## config.mk

```make
export PLATFORM = asap7
export DESIGN_NAME = link_align_sequencer
export DESIGN_NICKNAME = d
export VERILOG_FILES = /design/src/rtl/link_align_sequencer.sv
export SDC_FILE = /design/constraint.sdc
export NUM_CORES = 1
export LEC_CHECK = 0
export BUFFER_PORTS_ARGS = -buffer_cell BUFx2_ASAP7_75t_R
export CORE_MARGIN = 3
export CORE_UTILIZATION = 46
export CORNER = TC
export DETAILED_ROUTE_END_ITERATION = 6
export PLACE_DENSITY = 0.87
export SLEW_MARGIN = 5
export SYNTH_ARGS = -nofsm -noshare
export SYNTH_HDL_FRONTEND = slang
export SYNTH_SLANG_ARGS = --single-unit
```

## constraint.sdc

```tcl
# times in ps, capacitances in fF
create_clock -name clk160 -period 564 [get_ports clk160]
set_clock_uncertainty 10 [all_clocks]
set_input_delay 28.2 -clock clk160 [delete_from_list [all_inputs] [get_ports clk160]]
set_output_delay 28.2 -clock clk160 [all_outputs]
set_load 1 [all_outputs]
```

## src/rtl/link_align_sequencer.sv

```systemverilog
// link_align_sequencer
// Bring-up sequencer for the per-link receive path. Once started it walks the
// enabled links in ascending order and runs reset, automatic delay alignment,
// an error-counter dwell and a final error/eye check on each one. Each link
// ends the run marked locked or failed. Only the link being sequenced is ever
// driven, so the per-link control pulses never overlap between links.

module link_align_sequencer #(
  parameter int NLINKS        = 12,
  parameter int COUNTER_WIDTH = 32,
  parameter int RST_CYCLES    = 4,
  parameter int SETTLE_CYCLES = 4096,
  parameter int DWELL_CYCLES  = 16384,
  parameter int MAX_RETRIES   = 3,
  parameter int ERR_THRESHOLD = 0,
  parameter int MIN_EYE       = 16
) (
  input  logic                              clk160,
  input  logic                              rstb,
  input  logic                              start,
  input  logic                              abort,
  input  logic [NLINKS-1:0]                 link_enable,
  input  logic [NLINKS-1:0]                 delay_ready,
  input  logic [NLINKS-1:0]                 waiting_trans,
  input  logic [NLINKS*COUNTER_WIDTH-1:0]   error_counter,
  input  logic [NLINKS*9-1:0]               eye_width,
  output logic [NLINKS-1:0]                 link_resetn,
  output logic [NLINKS-1:0]                 counter_reset,
  output logic [NLINKS-1:0]                 latch_counters,
  output logic [NLINKS-1:0]                 delay_mode,
  output logic                              busy,
  output logic                              done,
  output logic [$clog2(NLINKS)-1:0]         cur_link,
  output logic [NLINKS-1:0]                 link_locked,
  output logic [NLINKS-1:0]                 link_failed
);

  localparam int LW = $clog2(NLINKS);
  localparam int AW = $clog2(MAX_RETRIES + 1);
  localparam logic [LW-1:0] LAST_LINK = LW'(NLINKS - 1);

  typedef enum logic [3:0] {
    S_IDLE,
    S_SCAN,
    S_RESET,
    S_SETTLE,
    S_CLEAR,
    S_DWELL,
    S_LATCH,
    S_CHECK,
    S_RETRY,
    S_FINISH
  } state_t;

  state_t                   state;
  logic [NLINKS-1:0]        en_q;      // enable snapshot taken at start
  logic [NLINKS-1:0]        visited;   // links already finished this run
  logic [31:0]              cnt;       // phase timer (reset, settle, dwell, latch wait)
  logic [AW-1:0]            attempt;   // failed attempts on the current link

  logic [NLINKS-1:0]        pending;
  logic                     scan_found;
  logic [LW-1:0]            scan_idx;
  logic                     cur_ready;
  logic                     cur_wait;
  logic [COUNTER_WIDTH-1:0] cur_err;
  logic [8:0]               cur_eye;
  logic                     check_pass;
  logic                     cur_last;

  assign pending  = en_q & ~visited;
  assign cur_last = (cur_link == LAST_LINK);

  // Lowest enabled link not yet sequenced in this run.
  always_comb begin
    // NOTE: every always_comb output gets a default first so no path leaves it unassigned (no latch).
    scan_found = 1'b0;
    scan_idx   = '0;
    for (int i = NLINKS - 1; i >= 0; i--) begin
      if (pending[i]) begin
        scan_found = 1'b1;
        scan_idx   = LW'(i);
      end
    end
  end

  // Status of the link currently being sequenced and the lock decision.
  always_comb begin
    cur_ready  = delay_ready[cur_link];
    cur_wait   = waiting_trans[cur_link];
    cur_err    = error_counter[int'(cur_link)*COUNTER_WIDTH +: COUNTER_WIDTH];
    cur_eye    = eye_width[int'(cur_link)*9 +: 9];
    check_pass = (cur_err <= COUNTER_WIDTH'(ERR_THRESHOLD)) && (cur_eye >= 9'(MIN_EYE));
  end

  // Sequencer FSM with registered per-link controls and status.
  always_ff @(posedge clk160 or negedge rstb) begin
    // NOTE: every register, including the enable snapshot and visited mask, is reset so a run never starts from stale state.
    if (!rstb) begin
      state          <= S_IDLE;
      en_q           <= '0;
      visited        <= '0;
      cnt            <= '0;
      attempt        <= '0;
      link_resetn    <= '1;
      counter_reset  <= '0;
      latch_counters <= '0;
      delay_mode     <= '0;
      busy           <= 1'b0;
      done           <= 1'b0;
      cur_link       <= '0;
      link_locked    <= '0;
      link_failed    <= '0;
    end else begin
      // NOTE: sequential state uses non-blocking assignments; later assignments in this block override these pulse defaults.
      counter_reset  <= '0;
      latch_counters <= '0;
      done           <= 1'b0;

      if (abort && state != S_IDLE && state != S_FINISH) begin
        // Clean stop: release every reset, keep earned flags, drop delay mode on an unfinished link.
        link_resetn <= '1;
        if (!link_locked[cur_link]) delay_mode[cur_link] <= 1'b0;
        state <= S_FINISH;
      end else begin
        case (state)
          S_IDLE: begin
            if (start && !abort) begin
              en_q        <= link_enable;
              visited     <= '0;
              link_locked <= '0;
              link_failed <= '0;
              cur_link    <= '0;
              attempt     <= '0;
              busy        <= |link_enable;
              state       <= S_SCAN;
            end
          end

          S_SCAN: begin
            if (scan_found) begin
              cur_link              <= scan_idx;
              attempt               <= '0;
              link_resetn[scan_idx] <= 1'b0;
              delay_mode[scan_idx]  <= 1'b1;
              cnt                   <= '0;
              state                 <= S_RESET;
            end else begin
              state <= S_FINISH;
            end
          end

          S_RESET: begin
            if (cnt == 32'(RST_CYCLES - 1)) begin
              link_resetn[cur_link] <= 1'b1;
              cnt                   <= '0;
              state                 <= S_SETTLE;
            end else begin
              cnt <= cnt + 32'd1;
            end
          end

          S_SETTLE: begin
            if (cur_ready && !cur_wait) begin
              counter_reset[cur_link] <= 1'b1;
              cnt                     <= '0;
              state                   <= S_CLEAR;
            end else if (cnt == 32'(SETTLE_CYCLES - 1)) begin
              state <= S_RETRY;
            end else begin
              cnt <= cnt + 32'd1;
            end
          end

          S_CLEAR: state <= S_DWELL;

          S_DWELL: begin
            if (!cur_ready) begin
              state <= S_RETRY;
            end else if (cnt == 32'(DWELL_CYCLES - 1)) begin
              latch_counters[cur_link] <= 1'b1;
              cnt                      <= '0;
              state                    <= S_LATCH;
            end else begin
              cnt <= cnt + 32'd1;
            end
          end

          // Latch pulse cycle plus two cycles for the latched count to arrive.
          S_LATCH: begin
            if (cnt == 32'd2) state <= S_CHECK;
            else              cnt   <= cnt + 32'd1;
          end

          S_CHECK: begin
            if (check_pass) begin
              link_locked[cur_link] <= 1'b1;
              visited[cur_link]     <= 1'b1;
              state                 <= cur_last ? S_FINISH : S_SCAN;
            end else begin
              state <= S_RETRY;
            end
          end

          S_RETRY: begin
            if (int'(attempt) + 1 < MAX_RETRIES) begin
              attempt               <= attempt + 1'b1;
              link_resetn[cur_link] <= 1'b0;
              delay_mode[cur_link]  <= 1'b1;
              cnt                   <= '0;
              state                 <= S_RESET;
            end else begin
              link_failed[cur_link] <= 1'b1;
              delay_mode[cur_link]  <= 1'b0;
              visited[cur_link]     <= 1'b1;
              attempt               <= '0;
              state                 <= cur_last ? S_FINISH : S_SCAN;
            end
          end

          S_FINISH: begin
            busy  <= 1'b0;
            done  <= 1'b1;
            state <= S_IDLE;
          end

          default: state <= S_IDLE;
        endcase
      end
    end
  end

endmodule

```

==> flow_metrics.tcl, run 1 <==
set metrics [dict create \
    drt_iter0_markers 385 \
    n_antenna_cell 0 \
    vias_per_cell 7.843 \
    cts_sinks 140 \
    setup_viol 0 \
    maxCapViolCount 0 \
    die_w_um 23.14 \
    totalWireLength_um 6704 \
    synth_fa_ha_area_share_pct 0 \
    coreArea_um2 285.7 \
    grt_pass1_wl_um 9085 \
    worst_slew_pin_slew_ps 137.3 \
    grt_max_degree 64 \
    layout_common_cells "BUFx2, DFFASRHQNx1, TIEHIx1" \
    synth-seq-cells 140 \
    dpl_worst_slack_ps 32.01 \
    critPathArrivalTime_ps 595 \
    drive_above_1_share_pct 46.61 \
    grt_pass1_vias 13300 \
    wl_per_cell_um 3.572 \
    worstSetupPathType "reg -> reg" \
    dieArea_um2 535.4 \
    netlist_area_um2 135.1 \
    hold_viol 0 \
    ys.warnings.count 1 \
    clockBufferDepth 2 \
    synth_comb_area_leader "simple AND/OR/NAND/NOR gates" \
    cellPowerDensity_nw_per_um2 8381 \
    required_ps 619 \
    ir_worst_vdd_mv 3.605 \
    port-buffer-count 561 \
    finalCritPeriodShare_pct 95.63 \
    cts_tree "done" \
    antenna_left 0 \
    max_slew_margin_pct 57.10 \
    rsz0062_at_grt "false" \
    cp-end-kind "register" \
    vias 14720 \
    clock_latency_ps 86 \
    grt.overflow.total 0 \
    rows 62 \
    die_h_um 23.14 \
    cts_max_level 4 \
    path_max_fanout 6 \
    clkTransAtPathRegs_ps 17 \
    grt_usage_pct 14.36 \
    report.final.slew_viol_count 0 \
    setup_ws_ps 24.65 \
    cts_made_buffers 17 \
    status "finished, final reports clean" \
    period_minus_slack_ps 539.4 \
    layout.cells.most_common "BUFx2" \
    setup_tns_ps 0 \
    avgSynthCellArea_um2 0.1350 \
    ios 610 \
    synth_compound_area_share_pct 23.17 \
    clock.fmax_mhz 1854 \
    fillCellCount 1404 \
    root_buffer "BUFx4" \
    hpwl_um 5731 \
    m2Wirelength_um 1724 \
    synthToLayoutAreaGrowth_pct 43.23 \
    top_layer "M6" \
    synth_xor_area_share_pct 0.7121 \
    synth-seq-area-share_pct 39.27 \
    start_kind "register" \
    synthCells 1001 \
    m3WireLength_um 2468 \
    min_path_type "in -> reg" \
    synthSimpleGateAreaFrac_pct 30.52 \
    start_util_pct 47.30 \
    ys_types 36 \
    final_net_count 2272 \
    drc 0 \
    drt_pass1_iterations 4 \
    dr_wl_m4_um 1678 \
    p_leak_nw 146.5 \
    place.gp.congestion 0.7024 \
]
-- where the power goes --
part           switching (mW)  total (mW)  leakage, nW  internal (mW)
combinational           0.510       0.929          117          0.419
clock                   0.141       0.282         7.03          0.141
sequential             0.0780       0.412         22.1          0.334
total                   0.729        1.62          146          0.893
-- layout make-up --
class	instances	area, µm²	share of cell area [%]
timing repair buffer	624	46.15	23.84
inverter	121	5.293	2.734
tie	140	6.124	3.164
clock inverter	15	2.420	1.250
tap	124	3.616	1.868
multi-input combinational	696	73.51	37.98
clock buffer	17	3.368	1.740
sequential	140	53.07	27.42
-- critical path: stages (launching register included) --
cell and delay, ps:
DFFASRHQNx1 72, OR3x1 47, OR4x1 57, OR5x1 57
OR4x1 52, OR5x1 65, OR4x1 56, OR4x1 56
OAI21x1 16, OA211x2 29
-- registers in the layout, summed over array words and instances (netlist names) --
name	flops
cnt	32
counter_reset	12
delay_mode	12
en_q	12
latch_counters	12
link_failed	12
link_locked	12
link_resetn	12
visited	12
cur_link	4
state	4
attempt	2
busy	1
done	1
-- worst paths after layout --
| kind | from | cells after the start | slack (ps) | end |
|---|---|---|---|---|
| max | cnt[1] | 9 | 25 | cnt[31] |
| min | link_enable[6] | 5 | 5 | en_q[6] |
| max reg2reg | cnt[1] | 9 | 25 | cnt[31] |
| min reg2reg | delay_mode[7] | 1 | 46 | delay_mode[7] |
| max in group asynchronous | rstb | 5 | 476 | counter_reset[4] |
| min in group asynchronous | rstb | 5 | 11 | cnt[23] |
-- kinds of logic after synthesis --
family | after synthesis
buffers and inverters | 164
other | 1
AOI/OAI and AO/OA | 262
and+or+nand+nor | 428
xor gates and xnor gates | 6
DFF | 140
-- synthesized netlist by cell type, drive strengths merged --
master     instances  area share, %
NAND3              5           0.59
XOR2               5           0.59
OA21              49            3.7
XNOR2              1           0.12
AND2              55            3.6
OA33               1           0.11
AND4               8           0.60
NAND2             68            4.4
OA222              1           0.13
NOR3               2           0.24
TIEHI              1          0.032
OA22               2           0.22
AOI22             10            1.1
OAI21             23            2.0
OA211             33            2.8
OR4               80            6.0
AO32              10           0.86
AO221             16            1.7
AOI211             4           0.52
INV              121            3.9
AND3              54            3.5
OR2                9           0.58
AND5               2           0.17
BUF               43            2.4
AOI221             3           0.45
AO22              13            1.3
AO31               4           0.69
OA31               1           0.16
NOR2              44            2.8
AOI21             24            2.1
OR5               67            5.8
OR3               34            2.2
OAI22             22            2.4
AO21              46            3.0
DFFASRHQN        140             39
-- repair_timing --
action,in CTS,in global routing
endpoints found under the setup margin,0,0
hold endpoints to repair,78,0
setup buffers,0,0
hold buffers,43,0
-- metal layers --
metal,vias to the layer above,GRT usage (%)
M2,7425,25.56
M3,1804,22.97
M7,-,0
M1,5080,-
M5,12,9.898
M6,0,0
M4,401,14.03
-- per-stage QoR --
stage               instance area, µm²  cells  hold WS (ps)  power [mW]  util [%]
finish                           193.5   1877         5.294       1.622     67.76
global route                     193.5   1877         1.813       1.670     67.76
CTS                              193.5   1877         1.657       1.606     67.76
detailed placement               184.5   1802         44.86       1.309     64.60
global placement                 184.5   1802         44.59       1.296     64.60
floorplan                        141.2   1140        -8.468       1.092         -
Note: power is estimated with default switching activity, not from simulation.
==> inputs of run 2 (changes only) <==
Settings changed: CORE_UTILIZATION 46 to 35, PLACE_DENSITY 0.87 to default, PLACE_DENSITY_LB_ADDON from default to 0.08.
==> flow_metrics.tcl, run 2 (synthesis results as in run 1) <==
set metrics [dict create \
    hold_viol 0 \
    cellPowerDensity_nw_per_um2 8380 \
    status "finished, final reports clean" \
    die_h_um 25.65 \
    hpwl_um 6056 \
    root_buffer "BUFx4" \
    clkTransAtPathRegs_ps 18 \
    path_max_fanout 6 \
    clockBufferDepth 2 \
    required_ps 622 \
    m2Wirelength_um 2129 \
    rsz0062_at_grt "false" \
    min_path_type "in -> reg" \
    vias_per_cell 7.578 \
    maxCapViolCount 0 \
    coreArea_um2 375.8 \
    n_antenna_cell 0 \
    place.gp.congestion 0.6903 \
    largest_reg_flops 32 \
    worst_slew_pin_slew_ps 263.6 \
    swShare_pct 44.75 \
    synthToLayoutAreaGrowth_pct 44.29 \
    p_leak_nw 146.9 \
    worstSetupPathType "reg -> reg" \
    cts_max_level 4 \
    dieArea_um2 657.8 \
    die_w_um 25.65 \
    combPwrFrac_pct 56.6 \
    cts_sinks 140 \
    cts_made_buffers 17 \
    regMostFlops "cnt" \
    grt_usage_pct 12.03 \
    totalWireLength_um 6979 \
    dr_wl_m4_um 1417 \
    vias 14370 \
    fillCellCount 2150 \
    drc 0 \
    grt.overflow.total 0 \
    drt_iter0_markers 350 \
    clock_latency_ps 88 \
    grt_max_degree 61 \
    antenna_left 0 \
    start_util_pct 35.96 \
    wl_per_cell_um 3.681 \
    period_minus_slack_ps 538.7 \
    drt_pass1_iterations 4 \
    m3WireLength_um 2373 \
    layout.cells.most_common "BUFx2" \
    critPathArrivalTime_ps 596 \
    cp-end-kind "register" \
    post_cts_resized 0 \
    cts_tree "done" \
    dpl_worst_slack_ps 33.43 \
    grt_pass1_wl_um 9208 \
    clock.fmax_mhz 1856 \
    report.final.slew_viol_count 0 \
    setup_tns_ps 0 \
    start_kind "register" \
    final_net_count 2273 \
    rows 71 \
    p_int_mw 0.9026 \
    max_slew_margin_pct 17.61 \
    ios 610 \
    setup_viol 0 \
    setup_ws_ps 25.34 \
    drive_above_1_share_pct 46.64 \
    grt_pass1_vias 12990 \
    clkPwrFrac_pct 18.5 \
    p_sw_mw 0.7311 \
    ir_worst_vdd_mv 3.528 \
    finalCritPeriodShare_pct 95.51 \
    layout_common_cells "BUFx2, DFFASRHQNx1, TIEHIx1" \
    port-buffer-count 561 \
    power_frac_seq_pct 24.9 \
]
[run 2: cell type report]
class / count / area [µm²] / share of cell area, %
clock buffer: 18 / 3.572 / 1.832
timing repair buffer: 625 / 46.01 / 23.60
clock inverter: 14 / 3.251 / 1.668
tap: 142 / 4.141 / 2.124
tie: 140 / 6.124 / 3.141
sequential: 140 / 53.07 / 27.22
multi-input combinational: 696 / 73.51 / 37.70
inverter: 121 / 5.293 / 2.714
[run 2: through the flow]
stage	instances	power, mW	utilization [%]	cell area [µm²]	hold slack [ps]
floorplan	1140	1.092	-	141.2	-8.468
global placement	1821	1.309	49.24	185.0	44.45
detailed placement	1821	1.315	49.24	185.0	44.72
CTS	1896	1.634	51.89	195.0	0.3411
global route	1896	1.696	51.89	195.0	0.4708
finish	1896	1.634	51.89	195.0	1.769
[run 2: repair_timing]
item | 4_1_cts | 5_1_grt
hold endpoints to repair | 83 | 0
setup buffers | 0 | 0
hold buffers | 43 | 0
[run 2: worst paths after layout]
path,from,endpoint,slack (ps),depth (start not counted)
worst min-delay path,start,state[0],2,5
worst max register to register,cnt[3],cnt[31],25,9
max in group asynchronous,rstb,visited[2],418,5
worst max-delay path,cnt[3],cnt[31],25,9
min in group asynchronous,rstb,counter_reset[11],21,5
worst min register to register,delay_mode[7],delay_mode[7],46,1
[run 2: power groups by stage]
stage | combinational, mW | sequential (mW) | clock (mW)
after detailed placement | 0.902 | 0.413 | 0
after floorplan | 0.699 | 0.394 | 0
after CTS | 0.923 | 0.407 | 0.303
final | 0.925 | 0.407 | 0.302
after global placement | 0.897 | 0.412 | 0
after global routing | 0.971 | 0.412 | 0.313
[run 2: critical path, cell delays in order (launching register included)]
cell         delay (ps)
DFFASRHQNx1          77
OR4x1                45
OR4x1                55
OR5x1                56
OR4x1                51
OR5x1                65
OR4x1                56
OR4x1                56
OAI21x1              16
OA211x2              29
[run 2: layer usage]
layer,vias to the layer above,track usage [%],part of all wire (%)
M7,-,0,0
M6,0,0.08357,0.072
M5,6,9.741,15
M4,441,11.30,20
M3,1323,17.69,34
M2,7516,22.33,31
M1,5082,-,-
==> inputs of run 3 (changes only) <==
Settings changed: CELL_PAD_IN_SITES_DETAIL_PLACEMENT from default to 1, CELL_PAD_IN_SITES_GLOBAL_PLACEMENT from default to 2, CORE_UTILIZATION 35 to 27.
==> flow_metrics.tcl, run 3 (synthesis results as in run 1) <==
set metrics [dict create \
    required_ps 613 \
    rows 81 \
    rsz0062_at_grt "false" \
    finalCritPeriodShare_pct 94.77 \
    ios 610 \
    p_int_mw 0.9826 \
    cp_common_cell "OR4x1" \
    cpPeakStageDelay_ps 72 \
    largest_reg_flops 32 \
    swShare_pct 42.63 \
    status "finished, final reports clean" \
    clkTransAtPathRegs_ps 13 \
    ir_worst_vdd_mv 2.949 \
    p_sw_mw 0.7302 \
    drt_pass1_iterations 4 \
    regMostFlops "cnt" \
    clkPwrFrac_pct 22.0 \
    dr_wl_m4_um 1323 \
    m3WireLength_um 2671 \
    coreArea_um2 487.7 \
    place.gp.congestion 0.6183 \
    cp_num_buf_inv 0 \
    grt_usage_pct 11.08 \
    reg2reg_depth 9 \
    grt_pass1_vias 13280 \
    port-buffer-count 561 \
    start_util_pct 27.70 \
    cts_max_level 4 \
    power_frac_seq_pct 23.7 \
    antenna_left 0 \
    wl_per_cell_um 4.086 \
    cts_tree "done" \
    cp_cell_sequence "OR3x1, OR4x1, OR5x1, OR4x1, OR5x1, OR4x1, OR4x1, OAI21x1, OA211x2" \
    dp.cells 1839 \
    combPwrFrac_pct 54.3 \
    rrSetupSlack_ps 29 \
    endpoint "cnt[31]" \
    clock.fmax_mhz 1871 \
    dieArea_um2 804.9 \
    cts_sinks 140 \
    vias 14360 \
    synthToLayoutAreaGrowth_pct 44.51 \
    vias_per_cell 7.514 \
    cellPowerDensity_nw_per_um2 8772 \
    timing.rr.end "cnt[31]" \
    die_w_um 28.37 \
    totalWireLength_um 7809 \
    power_mw 1.713 \
    die_h_um 28.37 \
    clock_latency_ps 81 \
    cp-end-kind "register" \
    grt_pass1_wl_um 10160 \
    hpwl_um 6807 \
    setup_viol 0 \
    crit_cells 9 \
    m2Wirelength_um 2588 \
    setup_tns_ps 0 \
    slowest_stage "DFFASRHQNx1" \
    postCtsSetupBuffers 0 \
    worstSetupPathType "reg -> reg" \
    layout.cells.most_common "BUFx2" \
    grt_max_degree 68 \
    hold_viol 0 \
    hold_slack_ps 4.027 \
    grt.overflow.total 0 \
    cts_made_buffers 17 \
    stdcell_count 1911 \
    max_slew_margin_pct 31.05 \
    drt_iter0_markers 319 \
    clockBufferDepth 2 \
    startpoint "cnt[1]" \
    start_kind "register" \
    root_buffer "BUFx8" \
    layout_common_cells "BUFx2, DFFASRHQNx1, TIEHIx1" \
    critPathArrivalTime_ps 584 \
    report.final.slew_viol_count 0 \
    drc 0 \
    n_antenna_cell 0 \
    r2r_start "cnt[1]" \
    drive_above_1_share_pct 46.48 \
    worst_slew_pin_slew_ps 220.6 \
    post_cts_resized 0 \
    p_leak_nw 149.1 \
    crit_family "simple AND/OR/NAND/NOR gates" \
    maxCapViolCount 0 \
    path_max_fanout 6 \
    final_net_count 2269 \
    min_path_type "in -> async" \
    period_minus_slack_ps 534.5 \
]
## run 3: changes by cell type in the layout (fill, tap and decap cells not counted), sizes merged
| cell | change |
|---|---|
| BUF | -2 |
| CKINVDC | -8 |
| INV | +5 |
## run 3: metal layers
layer  track usage [%]  part of all wire (%)  vias to the layer above
M1                   -                     -                     5073
M2               20.94                    33                     7611
M3               16.38                    34                     1183
M4               9.177                    17                      479
M5               9.349                    15                       12
M6              0.5173                  0.41                        2
M7             0.06968                 0.064                        -
## run 3: worst min-delay path by stage
stage,slack (ps),endpoint,from
finish,4,link_failed[9],rstb
global route,5,link_failed[9],rstb
CTS,6,state[1],abort
detailed placement,45,en_q[10],link_enable[10]
global placement,44,en_q[10],link_enable[10]
floorplan,-8,link_resetn[0],rstb
## run 3: power groups by stage
stage / registers [mW] / clock network [mW] / logic [mW]
floorplan: 0.394 / 0 / 0.699
global placement: 0.410 / 0 / 0.911
detailed placement: 0.411 / 0 / 0.917
CTS: 0.407 / 0.381 / 0.937
global route: 0.412 / 0.392 / 0.979
finish: 0.406 / 0.377 / 0.930
## run 3: area by class of cell
type / count / area (µm²)
clock inverters: 11 / 1.050
inverters: 121 / 5.293
fillers: 3287 / 292.5
repair buffers: 621 / 45.64
flip-flops and latches: 140 / 53.07
well taps: 162 / 4.724
tie cells: 140 / 6.124
clock buffers: 20 / 5.861
multi-input cells: 696 / 73.51
## run 3: repair_timing
item	4_1_cts	5_1_grt
hold endpoints to repair	80	0
hold buffers	41	0
endpoints found under the setup margin	0	0
## run 3: tightest hold or removal path: stages
cell and delay (ps):
BUFx2 13, BUFx2 16, BUFx4 61
## run 3: through the flow
| step | cell area [µm²] | utilization (%) | setup WS, ps |
|---|---|---|---|
| final | 195.3 | 40.04 | 29.48 |
| after global routing | 195.3 | 40.04 | 17.26 |
| after CTS | 195.3 | 40.04 | 30.51 |
| after detailed placement | 185.4 | 38.01 | 36.65 |
| after global placement | 185.4 | 38.01 | 39.66 |
| after floorplan | 141.2 | - | 33.28 |
